### src/rtl/hept_seq_pkg.sv
// Shared types and helpers for the HEPT stage sequencer.
package hept_seq_pkg;

    typedef enum logic [1:0] {
        IDLE  = 2'd0,
        START = 2'd1,
        WAIT  = 2'd2,
        DONE  = 2'd3
    } seq_state_t;

    localparam int SEQ_CNT_W = 16;
    localparam logic [SEQ_CNT_W-1:0] CNT_SAT = {SEQ_CNT_W{1'b1}};

    // Bit offset of stage i's counter inside the flattened stg_cycles bus.
    function automatic int stage_slot(input int i, input int w);
        return i * w;
    endfunction

endpackage

### src/rtl/hept_sat_counter.sv
// Saturating up-counter with synchronous clear; clear wins over enable.
module hept_sat_counter
    import hept_seq_pkg::*;
#(
    parameter int W = SEQ_CNT_W
) (
    input  logic         clock,
    input  logic         reset,
    input  logic         clear,
    input  logic         enable,
    output logic [W-1:0] count
);

    localparam logic [W-1:0] SAT_V = (W == SEQ_CNT_W) ? W'(CNT_SAT) : {W{1'b1}};

    logic [W-1:0] count_r;

    // Count register: holds at the all-ones ceiling.
    always_ff @(posedge clock) begin
        if (reset) begin
            count_r <= '0;
        end else if (clear) begin
            count_r <= '0;
        end else if (enable && (count_r != SAT_V)) begin
            count_r <= count_r + W'(1);
        end else begin
            count_r <= count_r;
        end
    end

    assign count = count_r;

endmodule

### src/rtl/hept_stage_sequencer.sv
// Runs the HEPT ap_ctrl_hs stages in order from one top-level handshake and
// records per-stage cycle counts. Optional per-stage watchdog: HEPT_SEQ_WDOG_EN.
module hept_stage_sequencer
    import hept_seq_pkg::*;
#(
    parameter int N_STAGES    = 3,
    parameter int CNT_W       = 16,
    parameter int WDOG_CYCLES = 65535
) (
    input  logic                      clock,
    input  logic                      reset,
    input  logic                      ap_start,
    output logic                      ap_done,
    output logic                      ap_ready,
    output logic                      ap_idle,
    output logic [N_STAGES-1:0]       stg_start,
    input  logic [N_STAGES-1:0]       stg_ready,
    input  logic [N_STAGES-1:0]       stg_done,
`ifdef HEPT_SEQ_WDOG_EN
    output logic                      err,
`endif
    output logic [$clog2(N_STAGES)-1:0] cur_stage,
    output logic [N_STAGES*CNT_W-1:0] stg_cycles
);

    localparam int SW = $clog2(N_STAGES);
    localparam logic [N_STAGES-1:0] STG_ONE = N_STAGES'(1);

    seq_state_t    state_r, state_s, adv_state_s;
    logic [SW-1:0] stage_r, stage_s, adv_stage_s, cur_stage_s, cur_stage_r;
    logic [N_STAGES-1:0] stg_start_r;
    logic          ap_done_r, ap_idle_r;
    logic          accept_s, in_stage_s, last_s, timeout_s;

    assign in_stage_s  = (state_r == START) || (state_r == WAIT);
    assign last_s      = (stage_r == SW'(N_STAGES-1));
    assign adv_state_s = last_s ? DONE : START;
    assign adv_stage_s = last_s ? stage_r : stage_r + SW'(1);

`ifdef HEPT_SEQ_WDOG_EN
    localparam int WDOG_W = $clog2(WDOG_CYCLES + 1);

    logic [WDOG_W-1:0] wdog_cnt_s;
    logic              advance_s, err_s, err_r;

    assign advance_s = in_stage_s && stg_done[stage_r];
    // Timeout fires on the last allowed stage cycle, so the stage counter ends at WDOG_CYCLES.
    assign timeout_s = in_stage_s && !stg_done[stage_r] &&
                       (wdog_cnt_s == WDOG_W'(WDOG_CYCLES - 1));
    assign err_s     = accept_s ? 1'b0 : (timeout_s ? 1'b1 : err_r);

    hept_sat_counter #(.W(WDOG_W)) u_wdog (
        .clock  (clock),
        .reset  (reset),
        .clear  (accept_s || advance_s),
        .enable (in_stage_s),
        .count  (wdog_cnt_s)
    );

    // Sticky abort flag, cleared only by the next accepted start.
    always_ff @(posedge clock) begin
        if (reset) begin
            err_r <= 1'b0;
        end else begin
            err_r <= err_s;
        end
    end

    assign err         = err_r;
    assign cur_stage_s = ((state_s == IDLE) && !err_s) ? '0 : stage_s;
`else
    assign timeout_s   = 1'b0;
    assign cur_stage_s = (state_s == IDLE) ? '0 : stage_s;
`endif

    // Next-state logic; done on the active stage takes priority over ready and timeout.
    always_comb begin
        state_s  = state_r;
        stage_s  = stage_r;
        accept_s = 1'b0;
        case (state_r)
            IDLE: begin
                if (ap_start) begin
                    state_s  = START;
                    stage_s  = '0;
                    accept_s = 1'b1;
                end else begin
                    state_s  = IDLE;
                end
            end
            START: begin
                if (stg_done[stage_r]) begin
                    state_s = adv_state_s;
                    stage_s = adv_stage_s;
                end else if (timeout_s) begin
                    state_s = DONE;
                end else if (stg_ready[stage_r]) begin
                    state_s = WAIT;
                end else begin
                    state_s = START;
                end
            end
            WAIT: begin
                if (stg_done[stage_r]) begin
                    state_s = adv_state_s;
                    stage_s = adv_stage_s;
                end else if (timeout_s) begin
                    state_s = DONE;
                end else begin
                    state_s = WAIT;
                end
            end
            DONE: begin
                state_s = IDLE;
            end
            default: begin
                state_s = IDLE;
            end
        endcase
    end

    // State and outputs registered from next-state values so they align with the state.
    always_ff @(posedge clock) begin
        if (reset) begin
            state_r     <= IDLE;
            stage_r     <= '0;
            stg_start_r <= '0;
            ap_done_r   <= 1'b0;
            ap_idle_r   <= 1'b1;
            cur_stage_r <= '0;
        end else begin
            state_r     <= state_s;
            stage_r     <= stage_s;
            stg_start_r <= (state_s == START) ? (STG_ONE << stage_s) : '0;
            ap_done_r   <= (state_s == DONE);
            ap_idle_r   <= (state_s == IDLE);
            cur_stage_r <= cur_stage_s;
        end
    end

    assign stg_start = stg_start_r;
    assign ap_done   = ap_done_r;
    assign ap_ready  = ap_done_r;
    assign ap_idle   = ap_idle_r;
    assign cur_stage = cur_stage_r;

    for (genvar i = 0; i < N_STAGES; i++) begin : g_cnt
        hept_sat_counter #(.W(CNT_W)) u_cnt (
            .clock  (clock),
            .reset  (reset),
            .clear  (accept_s),
            .enable (in_stage_s && (stage_r == SW'(i))),
            .count  (stg_cycles[stage_slot(i, CNT_W) +: CNT_W])
        );
    end

endmodule

### config.mk
export PLATFORM = ihp-sg13g2
export DESIGN_NAME = hept_stage_sequencer
export DESIGN_NICKNAME = d
export VERILOG_FILES = /design/src/rtl/hept_seq_pkg.sv /design/src/rtl/hept_sat_counter.sv /design/src/rtl/hept_stage_sequencer.sv
export SDC_FILE = /design/constraint.sdc
export NUM_CORES = 1
export LEC_CHECK = 0
export BUFFER_PORTS_ARGS = -buffer_cell sg13g2_buf_2
export CORE_ASPECT_RATIO = 2
export CORE_MARGIN = 35
export CORE_UTILIZATION = 49
export DETAILED_ROUTE_END_ITERATION = 10
export PLACE_DENSITY = 0.78
export SETUP_SLACK_MARGIN = 0.1
export SYNTH_ARGS = -nofsm -noshare
export SYNTH_HDL_FRONTEND = slang
export SYNTH_SLANG_ARGS = --single-unit
### constraint.sdc
create_clock -name clock -period 2.3 [get_ports clock]
set_input_delay 0.23 -clock clock [delete_from_list [all_inputs] [get_ports clock]]
set_output_delay 0.23 -clock clock [all_outputs]
set_load 0.005 [all_outputs]
# [Yosys cells after proc, flatten, opt, wreduce, memory -nomap -nowiden]
# Cells that the tools add are included.
[op_classes] add_sub_neg=4 shift=1 n_reduce_logical=14 n_bitwise=1 muxes=16 order_cmp=1 n_eq_ne=10
[op_table] operator="$add 16x1->16 const B" count=3
[op_table] operator="$ne 16x16->1 const B" count=3
[op_table] operator="$mux 2" count=7
[op_table] operator="$eq 2x2->1 const B" count=4
[op_table] operator="$pmux 2 s4" count=1
[op_table] operator="$reduce_or 2->1" count=4
[op_table] operator="$eq 2x1->1 const B" count=3
[op_table] operator="$logic_and 1x1->1" count=6
[op_table] operator="$logic_not 2->1" count=3
[op_table] operator="$mux 1" count=5
[op_table] operator="$bmux 1 s2" count=2
[op_table] operator="$pmux 2 s2" count=1
[op_table] operator="$lt 2x3->1 const B" count=1
[op_table] operator="$shl 1x2->3 const A" count=1
[op_table] operator="$add 2x1->2 const B" count=1
[op_table] operator="$logic_or 1x1->1" count=1
[op_table] operator="$not 1->1" count=1
[word_totals] word_cells=56 regBits=59

# [Depth between registers and ports, before layout]
# Gate-level depths: netlist of run 1.
[depth] word_depth=8 ltp_mapped=7 ltp_nobuf=5

# [Modules after synthesis]
# Synthesis of run 1 repeated with hierarchy kept, for this count alone.
[unflattened] hier_cells=347 hier_area_um2=5695.4
[modules_own_cells] module="hept_sat_counter" seq_area_each_um2=783.8 cells_per_inst=93 n_inst=3 area_each_um2=1533.2
[modules_own_cells] module="hept_stage_sequencer" seq_area_each_um2=538.9 cells_per_inst=68 n_inst=1 area_each_um2=1095.9

# [Worst setup path before layout of run 1]
# OpenSTA, ideal clock, no wires.
[synth_path] kind="reg-to-reg" from="register g_cnt[2].u_cnt.count_r[7]" to="register g_cnt[2].u_cnt.count_r[3]" path_stages_with_launch=6 synth_period_minus_slack_ns=1.191 setup_slack_ns=1.109 arrival_ns=1.069 cell_sequence="dfrbpq_1 nand3_1 nor3_1 a21oi_2 nand3_1 mux2_1"
[synth_via] elab_chain_len=2
[synth_lines] element="start, declared" line_no="hept_sat_counter.sv:16" rtl="logic [W-1:0] count_r;"
[synth_lines] element="start signal, assigned" line_no="hept_sat_counter.sv:25" rtl="count_r <= count_r + W'(1);"
[synth_lines] element="start signal, assigned" line_no="hept_sat_counter.sv:27" rtl="count_r <= count_r;"
[synth_lines] element="$ne 16x16->1" line_no="hept_sat_counter.sv:24" rtl="end else if (enable && (count_r != SAT_V)) begin"
[synth_lines] element="$logic_and 1x1->1" line_no="hept_sat_counter.sv:24"
# Every way passes these cells.
# A chain may end at the register's enable or synchronous reset.

# [Worst setup path after layout of run 1]
[layout_path] from="register state_r[0]" to="register g_cnt[0].u_cnt.count_r[9]"
[layout_via] elab_chain_len=4 word_cells_on_any_way=8 cone_classes="eq/ne: 2; mux: 1; reduce/logical: 5"
[layout_lines] element="start, declared" line_no="hept_stage_sequencer.sv:29" rtl="seq_state_t state_r, state_s, adv_state_s;"
[layout_lines] element="start signal, assigned" line_no="hept_stage_sequencer.sv:132" rtl="state_r <= state_s;"
[layout_lines] element="$eq 2x1->1 / $eq 2x2->1 (equally long branches)" line_no="hept_stage_sequencer.sv:35" rtl="assign in_stage_s = (state_r == START) || (state_r == WAIT);"
[layout_lines] element="$logic_or 1x1->1" line_no="hept_stage_sequencer.sv:35"
[layout_lines] element="$logic_and 1x1->1" line_no="hept_stage_sequencer.sv:152" rtl=".enable (in_stage_s && (stage_r == SW'(i))),"
[layout_lines] element="$logic_and 1x1->1" line_no="hept_sat_counter.sv:24"
[layout_lines] element="end signal, assigned" line_no="hept_sat_counter.sv:25"
[layout_lines] element="end signal, assigned" line_no="hept_sat_counter.sv:27"
[layout_lines] element="end, declared" line_no="hept_sat_counter.sv:16"
# Parallel ways exist; a longest one is shown, timed or not.

==> flow_metrics.tcl, run 1 <==
set metrics [dict create \
    status "finished, violations left" \
    failed_checks "max-fanout violations" \
    setup_viol 0 \
    crit_buf_inv 3 \
    clk_pin_slew_ns 0.03 \
    synthTopCellsByCount "59 x dfrbpq_1, 47 x nor2_1, 25 x a21oi_1" \
    cts_hold_buf 0 \
    synth_seq_cells 59 \
    synth_ff_type "dfrbpq_1" \
    min_to "stage_r[0]$_SDFF_PP0_" \
    initial_core_util 0.5101 \
    antenna_left 0 \
    cp-end-kind "flip-flop" \
    cp_max_fo 8 \
    setup.worst_path.start_class "flip-flop" \
    hp-start "reset" \
    vias 2791 \
    syn-cell-area_um2 5739 \
    fillers 578 \
    vdd_drop_max_mv 5.227 \
    grtUsageTotal 0.05220 \
    tns_ns 0 \
    busiest_layer "Metal2" \
    synthDistinctLibCells 33 \
    rr_worst_depth 8 \
    powerDensity_nw_per_um2 391.8 \
    place.port_buffers 64 \
    finalPower_mw 2.935 \
    viasPerCell 5.661 \
    yosys_warnings 1 \
    root_buffer "buf_8" \
    slew_viol_final 0 \
    crit_family "buffers and inverters" \
    cts_made_buffers 17 \
    p_leak_nw 274.5 \
    die_height_um 223.1 \
    r2r-start "state_r[0]$_SDFF_PP0_" \
    antenna_found_initial 0 \
    drtPass1Iterations 4 \
    wirelength_mm 12.01 \
    clock-skew-final_ns 0.006693 \
    use_metal3 0.07416 \
    grt_start_max_net_pins 17 \
    diodes 0 \
    yosysSeqAreaShare 0.5036 \
    avgSynthCellArea_um2 16.54 \
    utilization 0.6659 \
    design.die.area_um2 32680 \
    cts_setup_buffers 0 \
    tightest_slew_ns 0.3999 \
    max-slew-margin-rel 0.8405 \
    synthMostInstantiatedCell "dfrbpq_1" \
    r2r_slack_ns 0.79 \
    synth.largest_area_cell "dfrbpq_1" \
    finalCritPeriodShare 0.6556 \
    yosysTopAreaCellShare 0.5036 \
    r2r-end "g_cnt[0].u_cnt.count[9]$_SDFFE_PP0P_" \
    crit_top_cell "buf_1" \
    cp_data_arrival_time_ns 1.67 \
    die_x_um 146.5 \
    drv_fanout 1 \
    hold_path.class "in2reg" \
    dp_hpwl_mm 9.700 \
    io_pins 65 \
    wl_per_cell_um 24.36 \
    taps 0 \
    synthToLayoutAreaGrowth_pct 30.54 \
    syn_inst 347 \
    overflow 0 \
    hold_viol_final 0 \
    clock_latency_ns 0.29 \
    layout.nets 499 \
    slowest_stage "dfrbpq_1" \
    cts_tree "built" \
    num_rows 39 \
    clock.fmax_ghz 0.6632 \
    core_um2 11250 \
    crit_start "state_r[0]$_SDFF_PP0_" \
    period_needed_ns 1.508 \
    grt_pass1_wl_mm 18.81 \
    drc 0 \
    path_cells "xor2_1 > buf_1 > buf_1 > nand3_1 > buf_1 > nor4_1 > xnor2_1 > nor2_1" \
    cap_violations 0 \
    gp_congestion 0.5200 \
    clkSinkCount 59 \
    clk_path_buf_depth 2 \
    yosys-top-cells-area "dfrbpq_1 50%, nor2_1 5.9%, xnor2_1 5.8%, a21oi_1 4.0%, nand3_1 3.5%" \
    rsz0062_at_grt "no" \
    worstSetupPathType "reg2reg" \
    htree_num_levels 4 \
    use_metal4 0.0001382 \
    cpPeakStageDelay_ns 0.20 \
    layout-drive-gt1-share 0.1907 \
    grt_pass1_vias 2753 \
    initialDrtViolationCount 151 \
    worstPathRequired_ns 2.46 \
    whs_path_depth 2 \
    metal2_usage 0.1425 \
    post_cts_resize_count 0 \
]
==> worst max path at each step <==
| stage | to | slack, ns | depth (start not counted) |
|---|---|---|---|
| final | g_cnt[0].u_cnt.count[9]$_SDFFE_PP0P_ | 0.79 | 8 |
| after global routing | g_cnt[0].u_cnt.count[10]$_SDFFE_PP0P_ | 0.66 | 8 |
| after CTS | g_cnt[0].u_cnt.count[9]$_SDFFE_PP0P_ | 0.80 | 8 |
| after detailed placement | g_cnt[0].u_cnt.count[12]$_SDFFE_PP0P_ | 0.82 | 8 |
| after global placement | g_cnt[0].u_cnt.count[9]$_SDFFE_PP0P_ | 0.89 | 8 |
| after floorplan | g_cnt[2].u_cnt.count[3]$_SDFFE_PP0P_ | 1.11 | 5 |
==> cell usage in the layout (no fill, tap or decap) <==
master / netlist / routed
nor3_2: 3 / 3
nand2_2: 1 / 1
buf_8: 2 / 1
nor2_2: 1 / 1
a221oi_1: 1 / 1
nand2_1: 19 / 19
a21oi_2: 2 / 2
buf_2: 4 / 64
nor3_1: 21 / 21
nor4_2: 4 / 4
a21oi_1: 25 / 25
o21ai_1: 12 / 12
tiehi: 1 / 59
nor2_1: 47 / 47
xnor2_1: 23 / 23
and2_1: 12 / 12
and3_2: 1 / 1
inv_1: 13 / 18
nand4_1: 9 / 9
nor2b_1: 13 / 13
nand2b_1: 6 / 6
buf_16: 0 / 16
xor2_1: 1 / 1
a22oi_1: 2 / 2
nor4_1: 8 / 8
a21o_1: 3 / 3
or2_1: 1 / 1
nor2b_2: 1 / 1
and3_1: 9 / 9
nand3_1: 22 / 22
dfrbpq_1: 59 / 59
buf_1: 9 / 17
and4_1: 7 / 7
mux2_1: 5 / 5
==> per-stage QoR <==
| step | hold slack, ns | setup WS [ns] | area (um^2) | std cells |
|---|---|---|---|---|
| 3_5_place_dp | 0.3019 | 0.8222 | 6715 | 471 |
| 5_1_grt | 0.08642 | 0.6620 | 7492 | 493 |
| 3_3_place_gp | 0.3010 | 0.8903 | 6715 | 471 |
| 4_1_cts | 0.09005 | 0.8028 | 7492 | 493 |
| 6_report | 0.1057 | 0.7921 | 7492 | 493 |
| 2_1_floorplan | 0.2859 | 1.109 | 6160 | 405 |
==> metal layers <==
| layer | part of all wire | wire [um] | vias up |
|---|---|---|---|
| Metal5 | 0 | 0 | - |
| Metal4 | 0.031 | 374 | 0 |
| Metal3 | 0.40 | 4843 | 72 |
| Metal2 | 0.57 | 6790 | 1232 |
| Metal1 | - | - | 1487 |
==> layout make-up <==
type                            instances  area, um^2  area share
Clock buffer                           17       749.3      0.1000
Clock inverter                          5       27.22    0.003633
Timing Repair Buffer                   81       704.0     0.09397
Multi-Input combinational cell        259        2622      0.3500
Inverter                               13       70.76    0.009445
Tie cell                               59       428.2     0.05716
Sequential cell                        59        2890      0.3858
==> state kept, by name, indices dropped and copies added, names as in the netlist <==
signal,flops
ap_done,1
ap_idle,1
cur_stage,2
g_cnt.u_cnt.count,48
stage_r,2
state_r,2
stg_start,3
==> cells by family after synthesis <==
group           after synthesis  share of synthesized area
simple gates                185                     0.3038
flops                        59                     0.5036
mux                           5                    0.01581
other cells                   1                   0.001265
buf+inv                      28                    0.03826
compound gates               45                    0.07650
xor+xnor                     24                    0.06070
==> where the power goes <==
group	internal, mW	switching, mW
Sequential	1.40	0.00632
Combinational	0.0332	0.0644
Clock	1.04	0.382
Note: power is estimated with default switching activity, not from simulation.
==> run 2: changes to the inputs <==
==> constraint.sdc (replaced) <==
create_clock -name clock -period 1.6 [get_ports clock]
set_input_delay 0.16 -clock clock [delete_from_list [all_inputs] [get_ports clock]]
set_output_delay 0.16 -clock clock [all_outputs]
set_load 0.005 [all_outputs]
==> run 2 against run 1 <==
- the run still ends with max-fanout violations unresolved
- non-clock buffer count is 1 higher
- setup slack worse by 0.55 ns
- die area stayed put
- global-route usage is 0.12 points lower
- register-to-register slack worse by 0.55 ns
- via count is 1.5% lower
- final cell count is 0.20% higher
- clock power is 43% higher
- flip-flop and latch count stayed put
- critical endpoint is now g_cnt[2].u_cnt.count[3]$_SDFFE_PP0P_
==> flow_metrics.tcl, run 2 (synthesized netlist as in run 1, its figures left out) <==
set metrics [dict create \
    status "finished, violations left" \
    failed_checks "max-fanout violations" \
    utilization 0.6667 \
    cts_tree "built" \
    core_um2 11250 \
    grt_pass1_vias 2685 \
    multi_input_area_um2 2622 \
    use_metal4 0 \
    viasPerCell 5.563 \
    vdd_drop_max_mv 3.819 \
    cp-end-kind "flip-flop" \
    hold_viol_final 0 \
    wl_metal3_mm 4.771 \
    cap_violations 0 \
    diodes 0 \
    post_cts_resize_count 0 \
    layout_common_cells "65 x buf_2, 59 x dfrbpq_1, 59 x tiehi" \
    r2r-start "g_cnt[2].u_cnt.count[7]$_SDFFE_PP0P_" \
    drtPass1Iterations 4 \
    cts_hold_buf 0 \
    num_rows 39 \
    setup.worst_path.start_class "flip-flop" \
    busiest_layer "Metal2" \
    cp_max_fo 5 \
    finalCritPeriodShare 0.8494 \
    powerDensity_nw_per_um2 562.0 \
    clock.fmax_ghz 0.7358 \
    hold_path.class "in2reg" \
    initialDrtViolationCount 143 \
    layout.cells.non_filler 494 \
    final_common_cell "buf_2" \
    clkSinkCount 59 \
    max-slew-margin-rel 0.8540 \
    worstPathRequired_ns 1.77 \
    drc 0 \
    grt_pass1_wl_mm 18.40 \
    metal2_usage 0.1390 \
    routedLengthmetal2_mm 6.977 \
    grt_start_max_net_pins 17 \
    cts_made_buffers 17 \
    numPlacedInstances 472 \
    layout.nets 500 \
    wl_per_cell_um 24.42 \
    gp_congestion 0.5319 \
    antenna_left 0 \
    htree_num_levels 4 \
    tns_ns 0 \
    io_pins 65 \
    p_leak_nw 277.8 \
    slew_viol_final 0 \
    vias 2748 \
    setup_viol 0 \
    die_x_um 146.5 \
    rsz0062_at_grt "no" \
    period_needed_ns 1.359 \
    drv_fanout 1 \
    use_metal3 0.07256 \
    largest_register_ffs 48 \
    initial_core_util 0.5101 \
    tightest_slew_ns 0.3661 \
    cp_data_arrival_time_ns 1.53 \
    metal4_length_um 313 \
    wirelength_mm 12.06 \
    clk_path_buf_depth 2 \
    antenna_found_initial 0 \
    place.port_buffers 64 \
    overflow 0 \
    hp-start "reset" \
    die_height_um 223.1 \
    root_buffer "buf_8" \
    design.die.area_um2 32680 \
    clk_pin_slew_ns 0.03 \
    taps 0 \
    crit_start "g_cnt[2].u_cnt.count[7]$_SDFFE_PP0P_" \
    clock_latency_ns 0.29 \
    synthToLayoutAreaGrowth_pct 30.70 \
    layout-drive-gt1-share 0.1923 \
    worstSetupPathType "reg2reg" \
    grtUsageTotal 0.05096 \
    cts_setup_buffers 0 \
    final-seq-area_um2 2890 \
    fillers 560 \
    clock-skew-final_ns 0.007407 \
    dp_hpwl_mm 9.691 \
]
-- run 2: cell types whose count changed in the layout (fill, tap and decap cells not counted), sizes merged --
cell,before,now
buf,98,99
-- run 2: final cells by class --
type,count,share of cell area
clock buffer,17,0.09990
clock inverter,5,0.003628
inverter,13,0.009434
multi-input combinational,259,0.3495
sequential,59,0.3853
tie,59,0.05709
timing repair buffer,82,0.09507
-- run 2: worst paths after layout --
path | cells after the start | slack, ns | to
setup / recovery | 5 | 0.24 | g_cnt[2].u_cnt.count[3]$_SDFFE_PP0P_
hold / removal | 2 | 0.04 | stage_r[0]$_SDFF_PP0_
setup reg to reg | 5 | 0.24 | g_cnt[2].u_cnt.count[3]$_SDFFE_PP0P_
hold reg to reg | 2 | 0.32 | g_cnt[0].u_cnt.count[15]$_SDFFE_PP0P_
-- run 2: per-layer routing --
| metal | up-vias | share of wire |
|---|---|---|
| Metal4 | 0 | 0.026 |
| Metal3 | 58 | 0.40 |
| Metal2 | 1205 | 0.58 |
| Metal1 | 1485 | - |
| Metal5 | - | 0 |
-- run 2: worst max-delay path, stage by stage, from the launching register on --
cell and delay (ns):
dfrbpq_1 0.23, nand3_1 0.21, nor3_1 0.37, a21oi_2 0.20, nand3_1 0.09, mux2_1 0.16
-- run 2: report_power, final --
group	switching [mW]	total [mW]	internal, mW
sequential	0.00860	2.03	2.02
combinational	0.0937	0.142	0.0484
clock	0.545	2.05	1.50
-- run 2: stage by stage --
stage	power [mW]	hold slack (ns)	setup slack, ns	area, um^2
after floorplan	2.140	0.2159	0.4090	6160
after detailed placement	2.183	0.3146	0.2392	6724
after global placement	2.180	0.2974	0.2896	6724
after global routing	4.320	0.03602	0.1116	7501
after CTS	4.240	0.03191	0.2479	7501
final	4.216	0.04216	0.2410	7501
==> run 3: changes to the inputs <==
--- a/config.mk
+++ b/config.mk
@@ -10,7 +10,7 @@
 export CORE_MARGIN = 35
 export CORE_UTILIZATION = 49
 export DETAILED_ROUTE_END_ITERATION = 10
-export PLACE_DENSITY = 0.78
+export PLACE_DENSITY = 0.81
 export SETUP_SLACK_MARGIN = 0.1
 export SYNTH_ARGS = -nofsm -noshare
 export SYNTH_HDL_FRONTEND = slang
==> constraint.sdc (replaced) <==
create_clock -name clock -period 1.1 [get_ports clock]
set_input_delay 0.11 -clock clock [delete_from_list [all_inputs] [get_ports clock]]
set_output_delay 0.11 -clock clock [all_outputs]
set_load 0.005 [all_outputs]
==> run 3 against run 2 <==
- the flow finishes with violations (max-fanout violations, negative setup slack)
- non-clock buffer count is 91 higher
- first-iteration DRC count is 97% higher
- sequential power is 45% higher
- setup slack worse by 0.40 ns
- critical path type unchanged
- critical endpoint is now g_cnt[2].u_cnt.count[6]$_SDFFE_PP0P_
- largest cell class unchanged
- highest routed layer is now Metal5
==> flow_metrics.tcl, run 3 (synthesized netlist as in run 1, its figures left out) <==
set metrics [dict create \
    status "finished, violations left" \
    failed_checks "max-fanout violations, negative setup slack" \
    wl_per_cell_um 24.75 \
    cts_made_buffers 17 \
    hp-start "ap_start" \
    drc 0 \
    rr_worst_depth 8 \
    finalCritPeriodShare 1.143 \
    postPlaceCellArea_um2 7348 \
    antenna_left 0 \
    path_cells "xor2_1 > buf_8 > buf_1 > buf_2 > nand4_1 > a21oi_2 > nand3_1 > nand2b_1" \
    design.die.area_um2 32680 \
    drv_fanout 1 \
    worstSetupPathType "reg2reg" \
    clkSinkCount 59 \
    layout.nets 591 \
    cp_data_arrival_time_ns 1.43 \
    core_um2 11250 \
    synthToLayoutAreaGrowth_pct 52.67 \
    overflow 0 \
    tightest_slew_ns 0.2486 \
    die_height_um 223.1 \
    viasPerCell 5.510 \
    cp_max_fo 7 \
    gp_congestion 0.5251 \
    cap_violations 0 \
    dp_hpwl_mm 10.27 \
    final_area_um2 8762 \
    initial_core_util 0.5101 \
    finalPower_mw 6.352 \
    clock-skew-final_ns 0.01188 \
    r2r_slack_ns -0.16 \
    wl_metal3_mm 5.787 \
    vdd_drop_max_mv 8.386 \
    metal4_length_um 606 \
    die_x_um 146.5 \
    crit_start "state_r[0]$_SDFF_PP0_" \
    clock.fmax_ghz 0.7953 \
    max-slew-margin-rel 0.9008 \
    clk_pin_slew_ns 0.03 \
    cts_tree "built" \
    slew_viol_final 0 \
    r2r-start "state_r[0]$_SDFF_PP0_" \
    place.port_buffers 64 \
    slowest_stage "dfrbpq_2" \
    timing.hold.ws_ns 0.1366 \
    initialDrtViolationCount 281 \
    powerDensity_nw_per_um2 725.0 \
    grtUsageTotal 0.05758 \
    vias 3273 \
    worstPathRequired_ns 1.27 \
    layout_setup_ws_ns -0.1575 \
    p_leak_nw 227.1 \
    min_to "ap_idle$_SDFF_PP1_" \
    final_common_cell "buf_2" \
    cp-end-kind "flip-flop" \
    largest_register_ffs 48 \
    drtPass1Iterations 5 \
    io_pins 65 \
    clock_latency_ns 0.29 \
    hold_viol_final 0 \
    grt_pass1_wl_mm 20.89 \
    hold_path.class "in2reg" \
    grt_start_max_net_pins 17 \
    diodes 0 \
    layout-drive-gt1-share 0.3013 \
    wirelength_mm 14.70 \
    period_needed_ns 1.257 \
    clk_path_buf_depth 2 \
    num_rows 39 \
    root_buffer "buf_8" \
    whs_path_depth 4 \
    grt_pass1_vias 3114 \
    setup.worst_path.start_class "flip-flop" \
    rsz0062_at_grt "yes" \
    antenna_found_initial 0 \
    taps 0 \
    routedLengthmetal2_mm 8.306 \
    htree_num_levels 4 \
    setup_viol 38 \
    cpPeakStageDelay_ns 0.19 \
    r2r-end "g_cnt[2].u_cnt.count[6]$_SDFFE_PP0P_" \
    layout_common_cells "84 x buf_2, 79 x buf_1, 59 x tiehi" \
]
[run 3: report_power, final]
part	internal, mW	switching (mW)
Sequential	2.94	0.00731
Clock	2.28	0.830
Combinational	0.132	0.167
[run 3: how the worst max path moves through the flow]
| stage | endpoint |
|---|---|
| 2_1_floorplan | g_cnt[2].u_cnt.count[14]$_SDFFE_PP0P_ |
| 3_3_place_gp | g_cnt[1].u_cnt.count[9]$_SDFFE_PP0P_ |
| 3_5_place_dp | g_cnt[2].u_cnt.count[10]$_SDFFE_PP0P_ |
| 4_1_cts | g_cnt[1].u_cnt.count[8]$_SDFFE_PP0P_ |
| 5_1_grt | g_cnt[2].u_cnt.count[6]$_SDFFE_PP0P_ |
| 6_report | g_cnt[2].u_cnt.count[6]$_SDFFE_PP0P_ |
[run 3: per-stage QoR]
stage               setup WS, ns  TNS (ns)  cells    util
floorplan               -0.05803   -0.3954    405       -
global placement        -0.01676  -0.05054    531  0.6531
detailed placement      -0.05274   -0.3700    531  0.6531
CTS                      -0.1011    -1.576    580  0.7549
global route             -0.2139    -5.680    594  0.7787
finish                   -0.1575    -1.852    594  0.7787
[run 3: cell type report]
| class | count | area, um^2 |
|---|---|---|
| Timing Repair Buffer | 173 | 1657 |
| Clock inverter | 5 | 27.22 |
| Fill cell | 450 | 2489 |
| Clock buffer | 26 | 814.7 |
| Tie cell | 59 | 428.2 |
| Inverter | 13 | 72.58 |
| Sequential cell | 59 | 2903 |
| Multi-Input combinational cell | 259 | 2859 |
[run 3: metal layers]
metal   vias to the layer above  part of all wire  GRT usage
Metal1                     1678                 -          -
Metal2                     1469              0.56     0.1562
Metal3                      124              0.39    0.08271
Metal4                        2             0.041          0
Metal5                        -          0.000068          0
[run 3: critical path, delay by kind of cell, from the launching register on]
family                 cells  cell delay (ns)
AO/OA/AOI/OAI              1             0.16
XOR/XNOR                   1             0.15
buffers and inverters      3             0.28
flip-flops                 1             0.19
AND/OR/NAND/NOR            3             0.36
[run 3: timing repair]
item	in CTS	in global routing
pin swaps	26	21
hold endpoints to repair	1	0
hold buffers	1	0
setup buffers	17	14
setup endpoints to repair	57	58
resized for setup	23	39
